## src/rtl/fb_scanout.sv

```systemverilog
// fb_scanout: maps raster coordinates onto a 1-bpp framebuffer, fetches pixel words
// from a read port and emits colour with syncs delayed to match the fetch pipeline.
module fb_scanout #(
    parameter int unsigned SCREEN_BASE = 16384,
    parameter int unsigned FB_WIDTH    = 512,
    parameter int unsigned FB_HEIGHT   = 256,
    parameter int unsigned WORD_BITS   = 16,
    parameter int unsigned ADDR_W      = 15,
    parameter int unsigned COORD_W     = 11,
    parameter int unsigned SCALE_SHIFT = 0,
    parameter int unsigned X_OFF       = 0,
    parameter int unsigned Y_OFF       = 0,
    parameter int unsigned RAM_LAT     = 1,
    parameter int unsigned COLOR_W     = 4,
    parameter logic [3*COLOR_W-1:0] FG     = 12'hFFF,
    parameter logic [3*COLOR_W-1:0] BG     = 12'h000,
    parameter logic [3*COLOR_W-1:0] BORDER = 12'h000
) (
    input  logic                 i_clk,
    input  logic                 i_rst,
    input  logic [COORD_W-1:0]   i_px,
    input  logic [COORD_W-1:0]   i_py,
    input  logic                 i_de,
    input  logic                 i_hs,
    input  logic                 i_vs,
    input  logic                 i_invert,
    output logic [ADDR_W-1:0]    o_addr,
    input  logic [WORD_BITS-1:0] i_data,
    output logic [COLOR_W-1:0]   o_r,
    output logic [COLOR_W-1:0]   o_g,
    output logic [COLOR_W-1:0]   o_b,
    output logic                 o_hs,
    output logic                 o_vs,
    output logic                 o_in_win
);

    localparam int unsigned WORDS_PER_ROW = FB_WIDTH / WORD_BITS;
    localparam int unsigned BIT_W         = $clog2(WORD_BITS);
    localparam int unsigned STAGES        = RAM_LAT + 1;
    localparam int unsigned RGB_W         = 3 * COLOR_W;

    // Per-pixel attributes that must travel alongside the RAM read.
    typedef struct packed {
        logic [BIT_W-1:0] bit_idx;
        logic             win;
        logic             de;
        logic             inv;
        logic             hs;
        logic             vs;
    } tap_t;

    logic [COORD_W-1:0] fx, fy;
    logic               x_ok, y_ok, win;
    logic [ADDR_W-1:0]  addr_d, addr_q;
    tap_t               tap_d, tap;
    tap_t               tap_q [STAGES];
    logic [RGB_W-1:0]   rgb_d, rgb_q;
    logic               hs_q, vs_q, in_win_q;

    // Stage 0: window test; the >= guards keep the unsigned subtraction from wrapping in.
    always_comb begin
        x_ok = i_px >= COORD_W'(X_OFF);
        y_ok = i_py >= COORD_W'(Y_OFF);
        fx   = (i_px - COORD_W'(X_OFF)) >> SCALE_SHIFT;
        fy   = (i_py - COORD_W'(Y_OFF)) >> SCALE_SHIFT;
        win  = i_de && x_ok && y_ok && (32'(fx) < FB_WIDTH) && (32'(fy) < FB_HEIGHT);
    end

    // NOTE: every always_comb output gets a default first so no path can infer a latch.
    always_comb begin
        addr_d = ADDR_W'(SCREEN_BASE);
        if (win) begin
            addr_d = ADDR_W'(SCREEN_BASE + 32'(fy) * WORDS_PER_ROW + 32'(fx >> BIT_W));
        end
    end

    always_comb begin
        tap_d         = '0;
        tap_d.bit_idx = fx[BIT_W-1:0];
        tap_d.win     = win;
        tap_d.de      = i_de;
        tap_d.inv     = i_invert;
        tap_d.hs      = i_hs;
        tap_d.vs      = i_vs;
    end

    assign tap = tap_q[STAGES-1];

    // Bit 0 of a word is the leftmost pixel; invert only touches window pixels.
    always_comb begin
        rgb_d = '0;
        if (tap.de) begin
            if (tap.win) begin
                rgb_d = (i_data[tap.bit_idx] ^ tap.inv) ? FG : BG;
            end else begin
                rgb_d = BORDER;
            end
        end
    end

    // NOTE: sequential state uses non-blocking assignments so every stage samples the
    // previous stage's old value. The delay line is cleared on reset as well, so the
    // first L-1 outputs after release read as blanking instead of stale pixels.
    always_ff @(posedge i_clk) begin
        if (i_rst) begin
            addr_q <= ADDR_W'(SCREEN_BASE);
            for (int i = 0; i < int'(STAGES); i++) begin
                tap_q[i] <= '0;
            end
            rgb_q    <= '0;
            hs_q     <= 1'b0;
            vs_q     <= 1'b0;
            in_win_q <= 1'b0;
        end else begin
            addr_q   <= addr_d;
            tap_q[0] <= tap_d;
            for (int i = 1; i < int'(STAGES); i++) begin
                tap_q[i] <= tap_q[i-1];
            end
            rgb_q    <= rgb_d;
            hs_q     <= tap.hs;
            vs_q     <= tap.vs;
            in_win_q <= tap.win;
        end
    end

    assign o_addr   = addr_q;
    assign o_r      = rgb_q[RGB_W-1 -: COLOR_W];
    assign o_g      = rgb_q[2*COLOR_W-1 -: COLOR_W];
    assign o_b      = rgb_q[COLOR_W-1:0];
    assign o_hs     = hs_q;
    assign o_vs     = vs_q;
    assign o_in_win = in_win_q;

endmodule

```

## config.mk

```make
export PLATFORM = ihp-sg13g2
export DESIGN_NAME = fb_scanout
export DESIGN_NICKNAME = d
export VERILOG_FILES = /design/src/rtl/fb_scanout.sv
export SDC_FILE = /design/constraint.sdc
export NUM_CORES = 1
export LEC_CHECK = 0
export BUFFER_PORTS_ARGS = -buffer_cell sg13g2_buf_2
export CAP_MARGIN = 20
export CORE_MARGIN = 20
export CORE_UTILIZATION = 30
export CTS_BUF_LIST = sg13g2_buf_16
export CTS_CLUSTER_DIAMETER = 150
export CTS_CLUSTER_SIZE = 4
export DETAILED_ROUTE_END_ITERATION = 10
export REMOVE_ABC_BUFFERS = 1
export SLEW_MARGIN = 25
export SYNTH_ARGS = -nofsm -noshare
export SYNTH_HDL_FRONTEND = slang
export SYNTH_SLANG_ARGS = --single-unit
```

## constraint.sdc

```tcl
create_clock -name i_clk -period 1.33 [get_ports i_clk]
set_input_delay 0.0665 -clock i_clk [delete_from_list [all_inputs] [get_ports i_clk]]
set_output_delay 0.0665 -clock i_clk [all_outputs]
set_load 0.01 [all_outputs]
```

==> flow_summary.toml, run 1 <==
[outcome]
status = "finished clean"

[clock_tree]
clock-sinks = 37
cts_tree = "built"
cts_setup_buffers = 0
hold_buffers = 0
clk_pin_slew_ps = 20
clockBufferDepth = 2
h-tree-depth = 3
cts-resized-gates = 0
cts_made_buffers = 9
clk_latency_ps = 160
cts.root.buffer_cell = "buf_16"

[run]
drv_cap = 0

[sta]
finalSetupViolCount = 0
max_freq_mhz = 921
drv_fanout = 0
worst_slack_ps = 245
worstMarginPinSlew_ps = 188
hold_viol = 0
final.setup.tns_ps = 0
fin_crit_sh_pct = 81.6
rsz0062_at_grt = "false"
fin_crit_ps = 1090
slew_violations = 0
fin_skew_ps = 2.42
slew_headroom_pct = 92.5

[route]
first_pass_iters = 4
routed_wl_um = 5040
ant_nets = 0
dr_wl_metal4_um = 4
route.layer.metal2.wl_um = 2140
initialDrtViolationCount = 11
routed-wl-metal3_um = 2900
wl_per_cell_um = 22.8
drc_errors = 0
vias_per_cell = 4.27
num_vias = 943

[yosys]
ys_types = 18
synthCells = 110
yosys_warnings = 1
ys_seq_area_share_pct = 69.6
synth_seq_cells = 37
synthTopCellsByArea = "dfrbpq_1 (70%), mux4_1 (7.3%), nor2b_1 (7.0%)"
syn_area_um2 = 2610
synth_top_area_share_pct = 69.6
synth.avg_cell_area_um2 = 23.7
yosysTopAreaCell = "dfrbpq_1"

[placed_design]
pre_cts_ws_ps = 248
port_buffers = 73
dp_hpwl_um = 4270
place.gp.congestion = 0.602

[pwr]
vdd_drop_max_v = 0.00593
powerDensity_nw_per_um2 = 775
p_leak_uw = 0.287

[setup_path]
r2r_cells = 4
path_class = "flip-flop to flip-flop"
worstPathMaxFanout = 4
crit_required_ps = 1370
crit_arrival_ps = 1130
start_kind = "flip-flop"
cp-end-kind = "flip-flop"

[hold_path]
hp-class = "input port to flip-flop"
whs_path_depth = 2

[cells_and_area]
insertedDiodeCount = 0
drive_gt1_share_pct = 37.1
n_fill_cell = 473
syn2layout_area_growth_pct = 48.3
fin_nets = 264

[floorplan]
die_h_um = 133
core_area_um2 = 8050
initial_utilization_pct = 32.3
num_io_pins = 74
n_tap_cell = 0
die_w_um = 133
num_rows = 23
die_area_um2 = 17700

[grt]
grt_max_degree = 9
grt_util_all_layers_pct = 4.19
grt_pass1_vias = 1088
antenna_found_initial = 0
overflow = 0
grt_pass1_wl_um = 7620
final timing paths:
check                     startpoint                       to  slack (ps)
max          tap_q[0][17]$_SDFF_PP0_     rgb_q[10]$_SDFF_PP0_         240
min                          i_px[5]     o_addr[1]$_SDFF_PP0_          60
max reg2reg  tap_q[0][17]$_SDFF_PP0_     rgb_q[10]$_SDFF_PP0_         240
min reg2reg   tap_q[0][1]$_SDFF_PP0_  tap_q[0][10]$_SDFF_PP0_         250
logic make-up after synthesis:
logic type | after synthesis | share of synthesized area (%)
AO/OA/AOI/OAI | 7 | 2.44
buffers and inverters | 20 | 5.92
flip-flops | 37 | 69.6
XOR/XNOR | 2 | 1.11
AND/OR/NAND/NOR | 37 | 13.1
other | 2 | 0.557
multiplexers | 5 | 7.31
synth_stat cells:
| master | count |
|---|---|
| inv_1 | 5 |
| nor2_1 | 3 |
| nor4_1 | 1 |
| and2_1 | 9 |
| nand3_1 | 1 |
| buf_2 | 1 |
| tiehi | 1 |
| buf_8 | 1 |
| nor2b_1 | 20 |
| buf_1 | 13 |
| tielo | 1 |
| nand4_1 | 1 |
| and3_1 | 2 |
| o21ai_1 | 1 |
| mux4_1 | 5 |
| a21oi_1 | 6 |
| dfrbpq_1 | 37 |
| xor2_1 | 2 |
critical path: stages, from the launching register on:
cell and delay (ps):
dfrbpq_1 280, mux4_1 280, mux4_1 210, xor2_1 80, and3_1 130
where the power goes:
| group | total (uW) | switching, uW | internal [uW] |
|---|---|---|---|
| logic | 111 | 44.1 | 66.4 |
| registers | 1540 | 6.59 | 1540 |
| clock network | 1340 | 355 | 987 |
| total | 3000 | 406 | 2590 |
placed cells by master, fill, tap and decap left out, types with 2 or more instances in the layout:
cell type / n
tiehi: 38
and3_1: 2
and2_1: 9
inv_1: 8
xor2_1: 2
dfrbpq_1: 37
buf_2: 73
buf_16: 9
mux4_1: 5
a21oi_1: 6
nor2b_1: 20
nor2_1: 3
buf_1: 4
flip-flops by register name, summed over array words and instances (netlist names):
signal,cells
o_vs,1
o_addr,15
o_in_win,1
rgb_q,1
tap_q,18
o_hs,1
metrics by stage:
stage	std cells	hold slack [ps]	power, uW	instance area [um2]	util (%)
final	221	59.3	3000	3860	48.0
after floorplan	132	119	1600	2750	-
after global placement	209	217	1660	3440	42.7
after CTS	221	52.0	3020	3860	48.0
after global routing	221	45.9	3080	3860	48.0
after detailed placement	209	221	1660	3440	42.7
layer usage:
metal	track usage [%]	vias up	part of all wire, %
Metal1	-	564	-
Metal3	8.60	2	57
Metal4	0	0	0.079
Metal5	0	-	0
Metal2	8.03	377	42
final cells by class:
type / instances / area [um2] / area share (%)
timing repair buffer: 77 / 691 / 17.9
clock buffer: 9 / 408 / 10.6
tie: 39 / 283 / 7.33
clock inverter: 3 / 16.3 / 0.423
inverter: 5 / 27.2 / 0.705
sequential: 37 / 1810 / 46.9
multi-input combinational: 51 / 624 / 16.2
(Power assumes the default switching activity.)
==> run 2, diff against run 1 <==
==> constraint.sdc (replaced) <==
create_clock -name i_clk -period 1.1 [get_ports i_clk]
set_input_delay 0.055 -clock i_clk [delete_from_list [all_inputs] [get_ports i_clk]]
set_output_delay 0.055 -clock i_clk [all_outputs]
set_load 0.01 [all_outputs]
==> run 2 against run 1 <==
Against the previous run: global-route usage is 0.19 points lower; critical path type unchanged; routed wire length down 1.8%; sequential power is 21% higher; largest power group unchanged; highest routed layer is now Metal3; clock skew grew 0.68 ps; die area stayed put; total power increased by 21%; core utilization hardly changed.
==> flow_summary.toml, run 2 (same netlist as run 1, synthesis figures left out) <==
[route]
wl_per_cell_um = 22.4
drc_errors = 0
routed_wl_um = 4960
route.layer.metal2.wl_um = 1980
ant_nets = 0
dr_wl_metal4_um = 0
vias_per_cell = 4.24
num_vias = 936
first_pass_iters = 3
routed-wl-metal3_um = 2970
initialDrtViolationCount = 13

[clock_tree]
h-tree-depth = 3
cts_tree = "built"
clock-sinks = 37
clk_latency_ps = 160
cts.root.buffer_cell = "buf_16"
cts_setup_buffers = 0
clk_pin_slew_ps = 20
cts_made_buffers = 9
clockBufferDepth = 2

[sta]
fin_crit_ps = 1010
slew_headroom_pct = 93.7
slew_violations = 0
finalSetupViolCount = 0
final.setup.tns_ps = 0
fin_crit_sh_pct = 91.8
drv_fanout = 0
fin_skew_ps = 3.10
rsz0062_at_grt = "false"
max_freq_mhz = 991
worstMarginPinSlew_ps = 157
hold_viol = 0

[setup_path]
worstPathMaxFanout = 4
cp-end-kind = "flip-flop"
path_class = "flip-flop to flip-flop"
start_kind = "flip-flop"
crit_arrival_ps = 1050
r2r_cells = 4
crit_required_ps = 1140

[floorplan]
die_h_um = 133
die_area_um2 = 17700
initial_utilization_pct = 32.3
core_area_um2 = 8050
n_tap_cell = 0
num_io_pins = 74
die_w_um = 133
num_rows = 23

[cells_and_area]
final_cells = 221
mostFrequentLayoutCells = "buf_2 (73), tiehi (38), dfrbpq_1 (36)"
regMostFlops = "tap_q"
drive_gt1_share_pct = 37.6
syn2layout_area_growth_pct = 48.3
fin_nets = 264
largest_reg_flops = 18
insertedDiodeCount = 0
layout_commonest_cell = "buf_2"
fin_util_pct = 48.0

[pwr]
power.switching_uw = 495
p_int_uw = 3130
p_leak_uw = 0.286
power_frac_seq_pct = 51.4
p_sw_share_pct = 13.6
clockPowerShare_pct = 44.9
vdd_drop_max_v = 0.00887
powerDensity_nw_per_um2 = 938
p_comb_share_pct = 3.7

[grt]
grt_max_degree = 9
overflow = 0
grt_pass1_vias = 1052
antenna_found_initial = 0
grt_pass1_wl_um = 7140
grt_util_all_layers_pct = 4.00

[hold_path]
hp-class = "input port to flip-flop"
whs_path_depth = 2

[placed_design]
dp_hpwl_um = 4240
port_buffers = 73
place.gp.congestion = 0.595
dp.cells = 209

[outcome]
status = "finished clean"

[run]
drv_cap = 0
run 2: cell count changes in the layout (fill, tap and decap cells not counted):
cell | previous run | this run
dfrbpq_1 | 37 | 36
dfrbpq_2 | 0 | 1
run 2: layer usage:
metal   global-route usage [%]  share of wire, %
Metal5                       0                 0
Metal2                    7.28                40
Metal4                       0                 0
Metal3                    8.50                60
run 2: critical path, cell delays in order (launching register included):
cell and delay (ps):
dfrbpq_2 240, mux4_1 250, mux4_1 200, xor2_1 80, and3_1 120
run 2: repair_timing:
action                                  in CTS  in global routing
hold buffers                                 0                  0
resized for setup                            0                  1
endpoints found under the setup margin       0                  1
run 2: power groups by stage:
stage	registers [uW]	logic, uW	clock network (uW)
2_1_floorplan	1880	59.0	0
3_3_place_gp	1880	130	0
3_5_place_dp	1880	132	0
4_1_cts	1860	133	1670
5_1_grt	1870	146	1720
6_report	1870	133	1630
run 2: worst paths after layout:
check                                             start                      end  slack, ps
worst max-delay path            tap_q[0][17]$_SDFF_PP0_     rgb_q[10]$_SDFF_PP0_         90
worst min-delay path                            i_px[8]     o_addr[4]$_SDFF_PP0_         50
worst max register to register  tap_q[0][17]$_SDFF_PP0_     rgb_q[10]$_SDFF_PP0_         90
worst min register to register   tap_q[0][3]$_SDFF_PP0_  tap_q[0][12]$_SDFF_PP0_        250
run 2: area by class of cell:
cell class	instances	area, um2
multi-input cells	51	624
flip-flops and latches	37	1810
clock buffers	9	408
fillers	475	4190
inverters	5	27.2
repair buffers	77	691
tie cells	39	283
clock inverters	3	16.3
run 2: per-stage QoR:
step	cell area (um2)	total power [uW]	hold WS, ps	setup WS (ps)
after floorplan	2750	1940	108	82.2
final	3860	3630	45.9	90.7
after global placement	3440	2010	205	53.6
after CTS	3860	3670	33.4	17.1
after detailed placement	3440	2010	208	21.4
after global routing	3860	3740	30.3	56.9
==> run 3, diff against run 2 <==
--- a/config.mk
+++ b/config.mk
@@ -6,13 +6,13 @@
 export NUM_CORES = 1
 export LEC_CHECK = 0
 export BUFFER_PORTS_ARGS = -buffer_cell sg13g2_buf_2
-export CAP_MARGIN = 20
 export CORE_MARGIN = 20
 export CORE_UTILIZATION = 30
 export CTS_BUF_LIST = sg13g2_buf_16
 export CTS_CLUSTER_DIAMETER = 150
 export CTS_CLUSTER_SIZE = 4
 export DETAILED_ROUTE_END_ITERATION = 10
+export RECOVER_POWER = 100
 export REMOVE_ABC_BUFFERS = 1
 export SLEW_MARGIN = 25
 export SYNTH_ARGS = -nofsm -noshare
==> run 3 against run 2 <==
Against the previous run: via count rose by 0.75%; largest cell class unchanged; non-clock buffer count unchanged; critical path depth unchanged; core utilization fell by 0.70 points; flip-flop and latch count unchanged; first-iteration DRC count unchanged.
==> flow_summary.toml, run 3 (same netlist as run 1, synthesis figures left out) <==
[outcome]
status = "finished clean"

[clock_tree]
cts.root.buffer_cell = "buf_16"
clk_pin_slew_ps = 20
cts-resized-gates = 0
h-tree-depth = 3
hold_buffers = 0
clk_latency_ps = 160
clock-sinks = 37
cts_setup_buffers = 0
cts_made_buffers = 9
clockBufferDepth = 2
cts_tree = "built"

[setup_path]
cp-end-kind = "flip-flop"
path_class = "flip-flop to flip-flop"
crit_arrival_ps = 1050
crit_required_ps = 1140
start_kind = "flip-flop"
worstPathMaxFanout = 4

[sta]
hold_viol = 0
final.setup.tns_ps = 0
fin_skew_ps = 3.10
max_freq_mhz = 991
fin_crit_sh_pct = 91.8
slew_violations = 0
fin_crit_ps = 1010
slew_headroom_pct = 93.7
whs_ps = 45.9
drv_fanout = 0
rsz0062_at_grt = "false"
worstMarginPinSlew_ps = 157
finalSetupViolCount = 0

[cells_and_area]
mostFrequentLayoutCells = "buf_2 (42), tiehi (38), dfrbpq_1 (36)"
final-seq-area_um2 = 1810
layout_commonest_cell = "buf_2"
regMostFlops = "tap_q"
largest_reg_flops = 18
fin_util_pct = 47.3
fin_nets = 264
insertedDiodeCount = 0
final_cells = 221
syn2layout_area_growth_pct = 46.2
multiInputGateArea_um2 = 624
drive_gt1_share_pct = 23.5
n_fill_cell = 494

[route]
vias_per_cell = 4.27
drc_errors = 0
dr_wl_metal4_um = 0
routed-wl-metal3_um = 2980
num_vias = 943
wl_per_cell_um = 22.3
first_pass_iters = 3
routed_wl_um = 4940
route.layer.metal2.wl_um = 1950
initialDrtViolationCount = 13
ant_nets = 0

[floorplan]
die_h_um = 133
core_area_um2 = 8050
initial_utilization_pct = 32.3
die_area_um2 = 17700
num_rows = 23
num_io_pins = 74
die_w_um = 133
n_tap_cell = 0

[placed_design]
dp.cells = 209
port_buffers = 73
dp_hpwl_um = 4240
place.gp.congestion = 0.595

[hold_path]
hp-class = "input port to flip-flop"

[grt]
grt_pass1_wl_um = 7140
overflow = 0
grt_max_degree = 9
grt_util_all_layers_pct = 4.00
grt_pass1_vias = 1052
antenna_found_initial = 0

[run]
drv_cap = 0

[pwr]
powerDensity_nw_per_um2 = 952
vdd_drop_max_v = 0.00473
p_leak_uw = 0.285
[run 3: layout make-up]
type / instances / area share, %
clock buffers: 9 / 10.7
repair buffers: 77 / 16.7
flip-flops and latches: 37 / 47.6
clock inverters: 3 / 0.429
tie cells: 39 / 7.43
multi-input cells: 51 / 16.4
inverters: 5 / 0.715
[run 3: metal layers]
layer	vias to the layer above	global-route usage, %	share of wire (%)
Metal5	-	0	0
Metal4	0	0	0
Metal3	0	8.50	60
Metal2	377	7.28	40
Metal1	566	-	-
[run 3: critical path, cell delays in order (launching register included)]
cell and delay [ps]:
dfrbpq_2 240, mux4_1 250, mux4_1 200, xor2_1 80, and3_1 120
[run 3: per-stage QoR]
stage          worst slack [ps]  instance area, um2  power (uW)
6_report                   90.7                3810        3620
5_1_grt                    56.8                3810        3740
4_1_cts                    17.1                3860        3670
3_5_place_dp               21.4                3440        2010
3_3_place_gp               53.6                3440        2010
2_1_floorplan              82.2                2750        1940
[run 3: path summary, 6_finish.rpt]
check	cells after the start	from	end	slack, ps
setup / recovery	4	tap_q[0][17]$_SDFF_PP0_	rgb_q[10]$_SDFF_PP0_	90
hold / removal	2	i_px[8]	o_addr[4]$_SDFF_PP0_	50
setup reg to reg	4	tap_q[0][17]$_SDFF_PP0_	rgb_q[10]$_SDFF_PP0_	90
hold reg to reg	1	tap_q[0][3]$_SDFF_PP0_	tap_q[0][12]$_SDFF_PP0_	250
[run 3: where the power goes]
part | total, uW | switching, uW | internal [uW]
clock | 1630 | 434 | 1190
sequential | 1870 | 7.78 | 1860
combinational | 132 | 53.3 | 78.5
